### config.mk
export PLATFORM = asap7
export DESIGN_NAME = lsu_ctrl_flat
export DESIGN_NICKNAME = d
export VERILOG_FILES = /design/src/rtl/riscv_pkg.sv /design/src/rtl/lsu_ctrl_if.sv /design/src/rtl/lsu_align.sv /design/src/rtl/lsu_ctrl.sv /design/src/flat_wrapper.sv
export SDC_FILE = /design/constraint.sdc
export NUM_CORES = 1
export LEC_CHECK = 0
export BUFFER_PORTS_ARGS = -buffer_cell BUFx3_ASAP7_75t_R
export CAP_MARGIN = 0
export CORE_MARGIN = 1
export CORE_UTILIZATION = 49
export CORNER = TC
export CTS_BUF_LIST = BUFx8_ASAP7_75t_R BUFx16f_ASAP7_75t_R
export CTS_CLUSTER_DIAMETER = 25
export CTS_CLUSTER_SIZE = 20
export DETAILED_ROUTE_END_ITERATION = 8
export GPL_ROUTABILITY_DRIVEN = 0
export PLACE_DENSITY = 0.85
export RECOVER_POWER = 25
export SYNTH_ARGS = -nofsm -noshare
export SYNTH_HDL_FRONTEND = slang
export SYNTH_SLANG_ARGS = --single-unit
### constraint.sdc
# times in ps, capacitances in fF
create_clock -name clk -period 350 [get_ports clk]
set_input_delay 52.5 -clock clk [delete_from_list [all_inputs] [get_ports clk]]
set_output_delay 52.5 -clock clk [all_outputs]
set_load 0.5 [all_outputs]
### src/rtl/riscv_pkg.sv
// Shared RISC-V load/store definitions: funct3 codes, LSU state encoding,
// size masks and the captured-request payload.
package riscv_pkg;

  localparam logic [2:0] F3_B  = 3'b000;
  localparam logic [2:0] F3_H  = 3'b001;
  localparam logic [2:0] F3_W  = 3'b010;
  localparam logic [2:0] F3_BU = 3'b100;
  localparam logic [2:0] F3_HU = 3'b101;

  localparam logic [3:0] MASK_B = 4'b0001;
  localparam logic [3:0] MASK_H = 4'b0011;
  localparam logic [3:0] MASK_W = 4'b1111;

  typedef enum logic [1:0] {
    IDLE   = 2'd0,
    ISSUE0 = 2'd1,
    ISSUE1 = 2'd2,
    DONE   = 2'd3
  } lsu_state_t;

  // Everything about an accepted request that outlives the handshake.
  typedef struct packed {
    logic        we;
    logic [2:0]  funct3;
    logic [1:0]  off;
    logic        split;
    logic        err;
    logic [31:0] wdata;
  } lsu_op_t;

  function automatic logic f3_legal(input logic we, input logic [2:0] f3);
    if (we) return (f3 == F3_B) || (f3 == F3_H) || (f3 == F3_W);
    return (f3 == F3_B) || (f3 == F3_H) || (f3 == F3_W) ||
           (f3 == F3_BU) || (f3 == F3_HU);
  endfunction

  function automatic logic [3:0] f3_mask(input logic [2:0] f3);
    case (f3[1:0])
      2'b00:   return MASK_B;
      2'b01:   return MASK_H;
      default: return MASK_W;
    endcase
  endfunction

endpackage

### src/rtl/lsu_ctrl_if.sv
// Pipeline request/response and lane-memory signals of the load/store unit.
interface lsu_ctrl_if #(
  parameter int unsigned ADDR_W = 11
);
  logic              req_valid;
  logic              req_ready;
  logic              req_we;
  logic [2:0]        req_funct3;
  logic [31:0]       req_addr;
  logic [31:0]       req_wdata;

  logic              rsp_valid;
  logic [31:0]       rsp_rdata;
  logic              rsp_err;

  logic [ADDR_W-3:0] mem_addr;
  logic [3:0]        mem_be;
  logic              mem_we;
  logic              mem_re;
  logic [31:0]       mem_wdata;
  logic [31:0]       mem_rdata;

  modport slave (
    input  req_valid, req_we, req_funct3, req_addr, req_wdata, mem_rdata,
    output req_ready, rsp_valid, rsp_rdata, rsp_err,
           mem_addr, mem_be, mem_we, mem_re, mem_wdata
  );

  modport master (
    output req_valid, req_we, req_funct3, req_addr, req_wdata, mem_rdata,
    input  req_ready, rsp_valid, rsp_rdata, rsp_err,
           mem_addr, mem_be, mem_we, mem_re, mem_wdata
  );
endinterface

### src/rtl/lsu_align.sv
// Lane alignment: byte enables and shifted write data for both words of an
// access, plus shift and sign/zero extension of returned load data.
module lsu_align
  import riscv_pkg::*;
(
  input  logic [2:0]  funct3,
  input  logic [1:0]  off,
  input  logic        split,
  input  logic [31:0] wdata,
  input  logic [31:0] rdata_cur,
  input  logic [31:0] rdata_buf,
  output logic [3:0]  be0,
  output logic [3:0]  be1,
  output logic [31:0] wdata0,
  output logic [31:0] wdata1,
  output logic [31:0] load_data
);

  logic [7:0]  be_full;
  logic [63:0] wd_full;
  logic [63:0] rd_full;
  logic [31:0] rd_shift;

  // A 64-bit window over two words: the upper half is what spills into word1.
  always_comb begin
    be_full  = 8'(f3_mask(funct3)) << off;
    wd_full  = 64'(wdata) << {off, 3'b000};
    be0      = be_full[3:0];
    be1      = be_full[7:4];
    wdata0   = wd_full[31:0];
    wdata1   = wd_full[63:32];
  end

  always_comb begin
    rd_full  = split ? {rdata_cur, rdata_buf} : {32'b0, rdata_cur};
    rd_shift = 32'(rd_full >> {off, 3'b000});
    case (funct3)
      F3_B:    load_data = {{24{rd_shift[7]}},  rd_shift[7:0]};
      F3_H:    load_data = {{16{rd_shift[15]}}, rd_shift[15:0]};
      F3_BU:   load_data = {24'b0, rd_shift[7:0]};
      F3_HU:   load_data = {16'b0, rd_shift[15:0]};
      default: load_data = rd_shift;
    endcase
  end

endmodule

### src/rtl/lsu_ctrl.sv
// Load/store controller between the MEM stage and a four-lane data memory;
// splits misaligned accesses into two word accesses.
module lsu_ctrl
  import riscv_pkg::*;
#(
  parameter int unsigned ADDR_W = 11
) (
  input  logic        clk,
  input  logic        rst,
  lsu_ctrl_if.slave   bus
);

  localparam int unsigned WORD_W = ADDR_W - 2;

  lsu_state_t        state;
  lsu_op_t           op_q;
  lsu_op_t           acc_op;
  logic [WORD_W-1:0] word0_q;
  logic [31:0]       buf0_q;

  logic [3:0]        be0;
  logic [3:0]        be1;
  logic [31:0]       wdata0;
  logic [31:0]       wdata1;
  logic [31:0]       load_data;

  // Decode of the request as presented; only latched on acceptance.
  always_comb begin
    acc_op        = '0;
    acc_op.we     = bus.req_we;
    acc_op.funct3 = bus.req_funct3;
    acc_op.off    = bus.req_addr[1:0];
    acc_op.wdata  = bus.req_wdata;
    acc_op.err    = !f3_legal(bus.req_we, bus.req_funct3) ||
                    (|bus.req_addr[31:ADDR_W]);
    acc_op.split  = ((bus.req_funct3[1:0] == F3_H[1:0]) && (bus.req_addr[1:0] == 2'b11)) ||
                    ((bus.req_funct3[1:0] == F3_W[1:0]) && (bus.req_addr[1:0] != 2'b00));
  end

  always_ff @(posedge clk) begin
    if (rst) begin
      state   <= IDLE;
      op_q    <= '0;
      word0_q <= '0;
      buf0_q  <= '0;
    end else begin
      case (state)
        IDLE: begin
          if (bus.req_valid) begin
            op_q    <= acc_op;
            word0_q <= bus.req_addr[ADDR_W-1:2];
            state   <= acc_op.err ? DONE : ISSUE0;
          end
        end
        ISSUE0:  state <= op_q.split ? ISSUE1 : DONE;
        ISSUE1: begin
          buf0_q <= bus.mem_rdata;
          state  <= DONE;
        end
        DONE:    state <= IDLE;
        default: state <= IDLE;
      endcase
    end
  end

  lsu_align u_align (
    .funct3    (op_q.funct3),
    .off       (op_q.off),
    .split     (op_q.split),
    .wdata     (op_q.wdata),
    .rdata_cur (bus.mem_rdata),
    .rdata_buf (buf0_q),
    .be0       (be0),
    .be1       (be1),
    .wdata0    (wdata0),
    .wdata1    (wdata1),
    .load_data (load_data)
  );

  // State decode; reset forces every strobe and the response low in its own cycle.
  always_comb begin
    bus.req_ready = 1'b0;
    bus.mem_addr  = '0;
    bus.mem_be    = '0;
    bus.mem_we    = 1'b0;
    bus.mem_re    = 1'b0;
    bus.mem_wdata = '0;
    bus.rsp_valid = 1'b0;
    bus.rsp_err   = 1'b0;
    bus.rsp_rdata = '0;
    if (!rst) begin
      case (state)
        IDLE: bus.req_ready = 1'b1;
        ISSUE0: begin
          bus.mem_addr  = word0_q;
          bus.mem_be    = be0;
          bus.mem_wdata = wdata0;
          bus.mem_we    = op_q.we;
          bus.mem_re    = !op_q.we;
        end
        ISSUE1: begin
          bus.mem_addr  = word0_q + WORD_W'(1);
          bus.mem_be    = be1;
          bus.mem_wdata = wdata1;
          bus.mem_we    = op_q.we;
          bus.mem_re    = !op_q.we;
        end
        DONE: begin
          bus.rsp_valid = 1'b1;
          bus.rsp_err   = op_q.err;
          bus.rsp_rdata = (op_q.err || op_q.we) ? 32'b0 : load_data;
        end
        default: ;
      endcase
    end
  end

endmodule

### src/flat_wrapper.sv
// flat-port wrapper written by rule: the top's interface ports become plain ports
module lsu_ctrl_flat import riscv_pkg::*;
#(
  parameter int unsigned ADDR_W = 11
)
  (clk, rst, bus_req_valid, bus_req_we, bus_req_funct3, bus_req_addr, bus_req_wdata, bus_mem_rdata, bus_req_ready, bus_rsp_valid, bus_rsp_rdata, bus_rsp_err, bus_mem_addr, bus_mem_be, bus_mem_we, bus_mem_re, bus_mem_wdata);
  lsu_ctrl_if #(.ADDR_W(ADDR_W)) bus_i ();
  input  logic clk;
  input  logic rst;
  input wire logic [$bits(bus_i.req_valid)-1:0] bus_req_valid;
  input wire logic [$bits(bus_i.req_we)-1:0] bus_req_we;
  input wire logic [$bits(bus_i.req_funct3)-1:0] bus_req_funct3;
  input wire logic [$bits(bus_i.req_addr)-1:0] bus_req_addr;
  input wire logic [$bits(bus_i.req_wdata)-1:0] bus_req_wdata;
  input wire logic [$bits(bus_i.mem_rdata)-1:0] bus_mem_rdata;
  output wire logic [$bits(bus_i.req_ready)-1:0] bus_req_ready;
  output wire logic [$bits(bus_i.rsp_valid)-1:0] bus_rsp_valid;
  output wire logic [$bits(bus_i.rsp_rdata)-1:0] bus_rsp_rdata;
  output wire logic [$bits(bus_i.rsp_err)-1:0] bus_rsp_err;
  output wire logic [$bits(bus_i.mem_addr)-1:0] bus_mem_addr;
  output wire logic [$bits(bus_i.mem_be)-1:0] bus_mem_be;
  output wire logic [$bits(bus_i.mem_we)-1:0] bus_mem_we;
  output wire logic [$bits(bus_i.mem_re)-1:0] bus_mem_re;
  output wire logic [$bits(bus_i.mem_wdata)-1:0] bus_mem_wdata;
  assign bus_i.req_valid = bus_req_valid;
  assign bus_i.req_we = bus_req_we;
  assign bus_i.req_funct3 = bus_req_funct3;
  assign bus_i.req_addr = bus_req_addr;
  assign bus_i.req_wdata = bus_req_wdata;
  assign bus_i.mem_rdata = bus_mem_rdata;
  assign bus_req_ready = bus_i.req_ready;
  assign bus_rsp_valid = bus_i.rsp_valid;
  assign bus_rsp_rdata = bus_i.rsp_rdata;
  assign bus_rsp_err = bus_i.rsp_err;
  assign bus_mem_addr = bus_i.mem_addr;
  assign bus_mem_be = bus_i.mem_be;
  assign bus_mem_we = bus_i.mem_we;
  assign bus_mem_re = bus_i.mem_re;
  assign bus_mem_wdata = bus_i.mem_wdata;
  lsu_ctrl #(.ADDR_W(ADDR_W)) u_core (.clk(clk), .rst(rst), .bus(bus_i));
endmodule
# == Word level (Yosys, flattened, before mapping) ==
# Index checks and enable logic that the tools add are counted.
# word_totals
register_bits,83
latchBits,0
ramBits,0
mem_bits_ro,0
out_inout_bits,82
memories,0
# op_classes
add_sub_neg,1
mul,0
n_div,0
magnitude_cmp,0
eq_ne,15
shift,3
n_mux,29
bitwise_logic,0
reduce_logical,19
# op_table
cell,n
2-to-1 mux 32 bit,4
one-hot mux 32 bit (4 select lines),1
2-to-1 mux 64 bit,1
one-hot mux 32 bit (2 select lines),1
left shift 32 x 5 -> 64 bit,1
right shift 64 x 5 -> 32 bit,1
OR reduction 21 bit,1
one-hot mux 9 bit (2 select lines),1
one-hot mux 4 bit (2 select lines),2
2-to-1 mux 1 bit,14
"== test 3 bit, second input constant",4
"adder 9 x 1 -> 9 bit, second input constant",1
2-to-1 mux 9 bit,1
"== test 2 bit, second input constant",4
one-hot mux 2 bit (4 select lines),1
left shift 4 x 2 -> 8 bit,1
logical OR 1 bit,7
"== test 2 x 1 -> 1 bit, second input constant",3
"== test 3 x 1 -> 1 bit, second input constant",2
zero test 3 bit,2
zero test 2 bit,2
2-to-1 mux 2 bit,2
2-to-1 mux 4 bit,1
"== test 3 x 2 -> 1 bit, second input constant",1
6 further kinds,8

# == Depth between registers and ports, before layout ==
# Gate-level depths: netlist of run 1.
# logic_depth
ltp_word,11
depth_mapped,8

# == Hierarchy ==
# A second synthesis of run 1 with hierarchy kept.
# unflattened
hier_cells,988
hier_area_um2,108.811
# by_module_without_submodules
module,instances,cells_each,area_per_inst_um2,seq_area_each_um2
lsu_ctrl,1,540,65.872,24.203
lsu_align,1,448,42.938,0.000

# == Worst setup path before layout of run 1 ==
# Ideal clock, no wire load.
# synth_path
kind,flip-flop to output port
startpoint,reg u_core.state[1]
endpoint,out bus_mem_addr[7]
arrival_ps,255.5
required_time_ps,297.5
path_slack_ps,42.0
stages_incl_launch_ff,7
path_buffers,1
cell_sequence,DFFHQNx1 -> BUFx6f -> OR4x1 -> OR4x1 -> OR2x2 -> XOR2x2 -> AND2x2
# synth_between
elab_chain_len,3
elab_cells_between_ends,4
classes_between,eq/ne (2); mux (2)
# synth_lines
item,line_no,source
from (decl),lsu_ctrl.sv:15,lsu_state_t state;
from (signal assigned),lsu_ctrl.sv:52,state <= acc_op.err ? DONE : ISSUE0;
from (signal assigned),lsu_ctrl.sv:55,ISSUE0: state <= op_q.split ? ISSUE1 : DONE;
== test 2 bit or == test 2 x 1 -> 1 bit (tied branches),lsu_ctrl.sv:92,case (state)
one-hot mux 9 bit (2 select lines) (*),lsu_ctrl.sv:92,
2-to-1 mux 9 bit (*),lsu_ctrl.sv:91,if (!rst) begin
to (decl),flat_wrapper.sv:20,output wire logic [$bits(bus_i.mem_addr)-1:0] bus_mem_addr;
# Mark *: on every way between the ends. The rest lies on a longest branch, timed or not.

# == Worst setup path in the final report of run 1 ==
# layout_path
startpoint,reg u_core.op_q[34] in the netlist's numbering
endpoint,out bus_rsp_rdata[31]
# layout_between
elab_chain_len,5
# layout_lines
item,line_no,source
from (decl),lsu_ctrl.sv:16,lsu_op_t op_q;
from (signal assigned),lsu_ctrl.sv:50,op_q <= acc_op;
right shift 64 x 5 -> 32 bit,lsu_align.sv:36,"rd_shift = 32'(rd_full >> {off, 3'b000});"
one-hot mux 32 bit (4 select lines),lsu_align.sv:37,case (funct3)
2-to-1 mux 32 bit,lsu_ctrl.sv:111,bus.rsp_rdata = (op_q.err || op_q.we) ? 32'b0 : load_data;
2-to-1 mux 32 bit,lsu_ctrl.sv:92,
2-to-1 mux 32 bit,lsu_ctrl.sv:91,
to (decl),flat_wrapper.sv:18,output wire logic [$bits(bus_i.rsp_rdata)-1:0] bus_rsp_rdata;
# Every way passes these cells.

==> results of run 1 <==
## registers in the layout (all words and copies together) (netlist names)
signal,count
u_core.word0_q,9
u_core.state,2
u_core.buf0_q,32
u_core.op_q,40
## path summary, 6_finish.rpt
| path | start | to | slack, ps | depth (start not counted) |
|---|---|---|---|---|
| setup / recovery | u_core.op_q[34] | bus_rsp_rdata[31] | -47 | 8 |
| setup reg to reg | u_core.state[1] | u_core.buf0_q[13] | 12 | 4 |
| hold reg to reg | u_core.buf0_q[12] | u_core.buf0_q[12] | 84 | 2 |
| hold / removal | bus_req_addr[1] | u_core.op_q[35] | 23 | 2 |
## synth_stat cells (8+ instances only)
library cell and instances:
AND2x2 86, AND3x1 22, AO21x1 100, AO221x1 8, BUFx2 55, BUFx3 16
BUFx6f 8, DFFHQNx1 83, INVx1 25, NAND2x1 104, NOR2x1 39, OA211x2 102
OA21x2 36, OA222x2 8, OAI22x1 13, OR2x2 25, OR3x1 18, OR4x1 10
## worst max-delay path, delay by kind of cell, from the launching register on
kind                   cells  cell delay (ps)
AND/OR/NAND/NOR            1               23
AO/OA/AOI/OAI              3               99
flip-flops                 1               74
buffers and inverters      4               84
## stage by stage
step	utilization [%]	hold WS (ps)	TNS (ps)	setup WS (ps)
6_report	61.7	23.0	-2335	-46.5
5_1_grt	61.7	20.0	-3059	-53.2
4_1_cts	61.4	22.0	-2117	-44.6
3_5_place_dp	58.8	82.7	0	8.92
3_3_place_gp	58.8	82.4	0	11.0
2_1_floorplan	-	71.9	0	42.0
## logic make-up after synthesis
family                    count (synthesis)  synth area share (%)
buffers and inverters                   106                  8.10
and+or+nand+nor                         318                  29.4
DFF                                      83                  24.9
xor gates and xnor gates                  2                 0.329
AOI/OAI and AO/OA                       316                  37.3
## power by group through the flow
stage	clock network (mW)	registers [mW]	logic [mW]
2_1_floorplan	0	0.360	0.317
3_3_place_gp	0	0.369	0.380
3_5_place_dp	0	0.369	0.383
4_1_cts	0.240	0.358	0.396
5_1_grt	0.248	0.360	0.418
6_report	0.238	0.358	0.404
## layer usage
metal	part of all wire (%)	GRT usage, %	wire length (um)
M2	34	27.4	906
M5	4.6	3.30	122
M4	14	4.56	370
M6	0	0	0
M3	47	22.9	1240
M7	0	0	0
## cell type report
| class | count | area [um^2] |
|---|---|---|
| Timing Repair Buffer | 227 | 21.3 |
| Fill cell | 988 | 74.1 |
| Timing Repair inverter | 1 | 0.0583 |
| Inverter | 26 | 1.31 |
| Multi-Input combinational cell | 638 | 66.0 |
| Clock inverter | 7 | 1.71 |
| Tap cell | 102 | 2.97 |
| Clock buffer | 9 | 1.57 |
| Sequential cell | 83 | 24.3 |
## what timing repair did
action,CTS,global route
resized for setup,22,12
pin swaps,0,12
endpoints found under the setup margin,76,76
gates cloned,6,1
hold buffers,0,0
setup buffers,2,1
==> flow_summary_export.csv, run 1 <==
group,metric,value,unit
route,drt_iter0_markers,236,
die,rows,51,
pwr,power_frac_seq,35.8,%
yosys,yosys_register_bits,83,
yosys,synth.distinct_cells,41,
grt,track_usage,11.9,%
clock_network,clk_path_buf_depth,2,
die,boundaryPins,185,
placement,dpl_cell_area,114,um^2
setup_path,path_class,"register to primary output",
clock_network,tritoncts,"built",
timing,fin_crit,397,ps
finish,fin_area,119,um^2
setup_path,critPathLaunchType,"register",
yosys,syn_avg_cell_area,0.118,um^2
grt,grt_pass1_wl,4050,um
finish,syn_to_final_growth,22.4,%
clock_network,clkTransAtPathRegs,21,ps
die,die_area,259,um^2
route,viasPerCell,8.10,
clock_network,cts_root_buf,"BUFx8",
timing,rsz0062_at_grt,"true",
setup_path,arrival,344,ps
pwr,power.share.clock,23.8,%
die,die-width,16.1,um
pwr,switching_share,35.7,%
finish,final_cell_mix,"BUFx3 (204), NAND2x1 (104), OA211x2 (102)",
timing,slew_headroom,49.9,%
placement,hpwl,1890,um
yosys,synth.net_count,928,
pwr,pwr-share-comb,40.4,%
setup_path,path_max_fanout,10,
placement,portBuffers,184,
clock_network,cts.sinks,83,
grt,grt_overflow,0,
setup_path,cp_cell_sequence,"BUFx6f -> INVx6 -> BUFx6f -> AND2x2 -> OA21x2 -> OA31x2 -> AO221x1 -> BUFx3",
pwr,power,1.00,mW
timing,fmax,2520,MHz
setup_path,end_kind,"primary output",
timing,hold_viol,0,
setup_path,required,298,ps
pwr,power_density,8390,mW/mm^2
die,start_util,50.4,%
route,dr.pass1.iters,6,
outcome,violations,"negative setup slack",
timing,finClkSkew,3.53,ps
setup_path,max_stage_delay,74,ps
yosys,syn_inst,825,
timing,setup_ws,-46.5,ps
pwr,p_int,0.643,mW
yosys,syn_area,97.4,um^2
yosys,seq_area_frac_synth,24.9,%
route,vias,8853,
placement,dp_cells,1067,
grt,grt_pass1_vias,7863,
yosys,synth_area_leaders,"DFFHQNx1 (25%), OA211x2 (12%), NAND2x1 (9.3%), AO21x1 (9.0%), AND2x2 (7.7%)",
setup_path,critPathSlowestCell,"DFFHQNx3",
timing,maxSlewViolCount,0,
die,core_area,193,um^2
yosys,yosysWarnings,1,
yosys,yosysTopAreaCellShare,24.9,%
clock_network,htree_num_levels,3,
route,wl_per_cell,2.42,um
die,die_h,16.1,um
route,drc,0,
finish,antennaDiodeCount,0,
timing,finalCritPeriodShare,113,%
pwr,vdd_drop_max,0.00314,V
flow_run,max_cap_violations,0,
route,postRouteAntennaNets,0,
timing,setup_viol,76,
finish,final_cells,1093,
finish,mostFrequentLayoutCell,"BUFx3",
yosys,synthFlopType,"DFFHQNx1",
yosys,synth_top_cell_by_area,"DFFHQNx1",
finish,final_nets,1089,
grt,grt_max_degree,98,
yosys,async_flop_share,0,%
clock_network,cts_made_buffers,9,
pwr,leakagePower,119,nW
timing,worst_pin_slew,160,ps
setup_path,crit_top_cell,"BUFx6f",
finish,drive_above_1_share,55.8,%
hold_path,min_path_type,"input port to register",
pwr,power_switching,0.357,mW
route,finalWirelength,2640,um
outcome,status,"finished, violations left",
clock_network,clock_latency,56,ps
(Power assumes the default switching activity.)
==> run 2, diff against run 1 <==
--- a/config.mk
+++ b/config.mk
@@ -5,17 +5,18 @@
 export SDC_FILE = /design/constraint.sdc
 export NUM_CORES = 1
 export LEC_CHECK = 0
+export ABC_CLOCK_PERIOD_IN_PS = 350
 export BUFFER_PORTS_ARGS = -buffer_cell BUFx3_ASAP7_75t_R
 export CAP_MARGIN = 0
 export CORE_MARGIN = 1
-export CORE_UTILIZATION = 49
+export CORE_UTILIZATION = 55
 export CORNER = TC
 export CTS_BUF_LIST = BUFx8_ASAP7_75t_R BUFx16f_ASAP7_75t_R
 export CTS_CLUSTER_DIAMETER = 25
 export CTS_CLUSTER_SIZE = 20
 export DETAILED_ROUTE_END_ITERATION = 8
 export GPL_ROUTABILITY_DRIVEN = 0
-export PLACE_DENSITY = 0.85
+export PLACE_DENSITY = 0.92
 export RECOVER_POWER = 25
 export SYNTH_ARGS = -nofsm -noshare
 export SYNTH_HDL_FRONTEND = slang
==> constraint.sdc (replaced) <==
# times in ps, capacitances in fF
create_clock -name clk -period 350 [get_ports clk]
set_input_delay 52.5 -clock clk [delete_from_list [all_inputs] [get_ports clk]]
set_output_delay 52.5 -clock clk [all_outputs]
set_load 1 [all_outputs]
==> flow_summary_export.csv, run 2 (same netlist as run 1, synthesis figures left out) <==
group,metric,value,unit
placement,dp_cells,1063,
pwr,power,1.04,mW
clock_network,clkTransAtPathRegs,20,ps
outcome,violations,"negative setup slack",
setup_path,end_kind,"primary output",
die,die_area,234,um^2
pwr,power_density,8310,mW/mm^2
clock_network,clk_path_buf_depth,2,
clock_network,cts_made_buffers,9,
clock_network,tritoncts,"built",
clock_network,cts_root_buf,"BUFx8",
placement,hpwl,1900,um
die,start_util,56.8,%
finish,final_cell_mix,"BUFx3 (223), NAND2x1 (102), OA211x2 (102)",
finish,mostFrequentLayoutCell,"BUFx3",
die,die_h,15.3,um
pwr,power.share.clock,21.5,%
finish,drive_above_1_share,57.9,%
pwr,power_frac_seq,34.7,%
grt,grt_pass1_vias,8190,
clock_network,cts.sinks,83,
finish,antennaDiodeCount,0,
grt,track_usage,13.9,%
setup_path,required,298,ps
setup_path,rr_worst_depth,7,
route,drt_iter0_markers,346,
finish,fill_cells,722,
outcome,status,"finished, violations left",
timing,worst_pin_slew,118,ps
timing,rsz0062_at_grt,"true",
finish,syn_to_final_growth,28.3,%
setup_path,crit-reg2reg-launch,"u_core.state[0]",
pwr,vdd_drop_max,0.00306,V
finish,regMostFlops,"u_core.op_q",
die,rows,48,
setup_path,regToRegSetupSlack,56,ps
timing,hold_viol,0,
setup_path,path_max_fanout,5,
die,core_area,171,um^2
timing,setup_viol,75,
placement,portBuffers,184,
timing,slew_headroom,63.1,%
timing,tns,-2110,ps
setup_path,path_class,"register to primary output",
timing,setup_ws,-47.3,ps
setup_path,timing.critical_path.from,"u_core.op_q[34]",
clock_network,cts_hold_buf,0,
route,dr.pass1.iters,5,
die,die-width,15.3,um
hold_path,holdPathStages,2,
route,viasPerCell,8.35,
flow_run,max_cap_violations,0,
finish,final_cells,1128,
pwr,leakagePower,133,nW
grt,grt_pass1_wl,4170,um
pwr,pwr-share-comb,43.8,%
timing,finalCritPeriodShare,114,%
finish,final_util,72.9,%
route,finalWirelength,2960,um
pwr,power_switching,0.362,mW
route,postRouteAntennaNets,0,
finish,largest_reg_flops,40,
finish,final_nets,1130,
hold_path,holdCritStartpoint,"bus_req_addr[1]",
timing,fin_crit,397,ps
finish,reg_top3,"u_core.op_q: 40 flops, u_core.buf0_q: 32 flops, u_core.word0_q: 9 flops",
pwr,p_int,0.677,mW
clock_network,clock_latency,56,ps
pwr,switching_share,34.8,%
setup_path,arrival,345,ps
setup_path,critPathLaunchType,"register",
setup_path,rr_endpoint,"u_core.op_q[11]",
route,wl_per_cell,2.63,um
timing,maxSlewViolCount,0,
timing,fmax,2520,MHz
grt,grt_max_degree,98,
hold_path,min_path_type,"input port to register",
route,vias,9416,
route,drc,0,
grt,grt_overflow,0,
clock_network,htree_num_levels,3,
hold_path,whs_endpoint,"u_core.op_q[35]",
die,boundaryPins,185,
timing,finClkSkew,4.02,ps
run 2: cell count changes in the layout (fill, tap and decap cells not counted), sizes merged:
cell,previous run,this run
BUF,236,277
CKINVDC,4,1
INV,30,32
AOI21,5,6
run 2: cell type report:
type	instances	area [um^2]	share of cell area (%)
multi-input combinational	639	66.5	53.2
tap	96	2.80	2.24
sequential	83	24.2	19.4
clock inverter	6	0.802	0.642
clock buffer	10	1.75	1.40
timing repair inverter	1	0.0875	0.0700
timing repair buffer	267	27.4	21.9
inverter	26	1.41	1.13
run 2: metal layers:
metal	up-vias	GRT usage (%)	wire length, um
M6	0	0	0
M2	4795	30.3	874
M4	165	5.22	507
M5	2	3.38	140
M3	1054	28.7	1440
M1	3400	-	-
M7	-	0	0
run 2: how the worst max path moves through the flow:
| stage | end | cells after the start |
|---|---|---|
| after floorplan | bus_mem_addr[7] | 6 |
| after global placement | bus_mem_wdata[20] | 6 |
| after detailed placement | bus_mem_wdata[22] | 6 |
| after CTS | bus_rsp_rdata[1] | 9 |
| after global routing | bus_rsp_rdata[14] | 9 |
| final | bus_rsp_rdata[14] | 9 |
run 2: worst max-delay path: stages (launching register included):
cell      delay (ps)
DFFHQNx2          65
BUFx6f            26
BUFx6f            23
BUFx12f           19
OR2x2             22
OA211x2           36
OR3x1             30
AND4x1            22
OA21x2            25
BUFx3             18
run 2: what timing repair did:
| item | CTS | global route |
|---|---|---|
| setup endpoints to repair | 73 | 76 |
| hold endpoints to repair | 0 | 0 |
| setup buffers | 14 | 23 |
| pin swaps | 11 | 25 |
| gates resized for setup | 51 | 46 |
| gates cloned | 9 | 6 |
run 2: power groups by stage:
stage / Combinational (mW) / Sequential [mW] / Clock (mW)
after CTS: 0.413 / 0.360 / 0.223
final: 0.455 / 0.360 / 0.223
after detailed placement: 0.384 / 0.370 / 0
after floorplan: 0.319 / 0.360 / 0
after global routing: 0.467 / 0.361 / 0.233
after global placement: 0.380 / 0.370 / 0
run 2: stage by stage:
step	setup WS, ps	instance area [um^2]	hold WS, ps
floorplan	40.8	97.4	71.9
global placement	12.3	114	82.3
detailed placement	6.96	114	82.6
CTS	-39.2	120	25.0
global route	-52.6	125	22.1
finish	-47.3	125	24.0
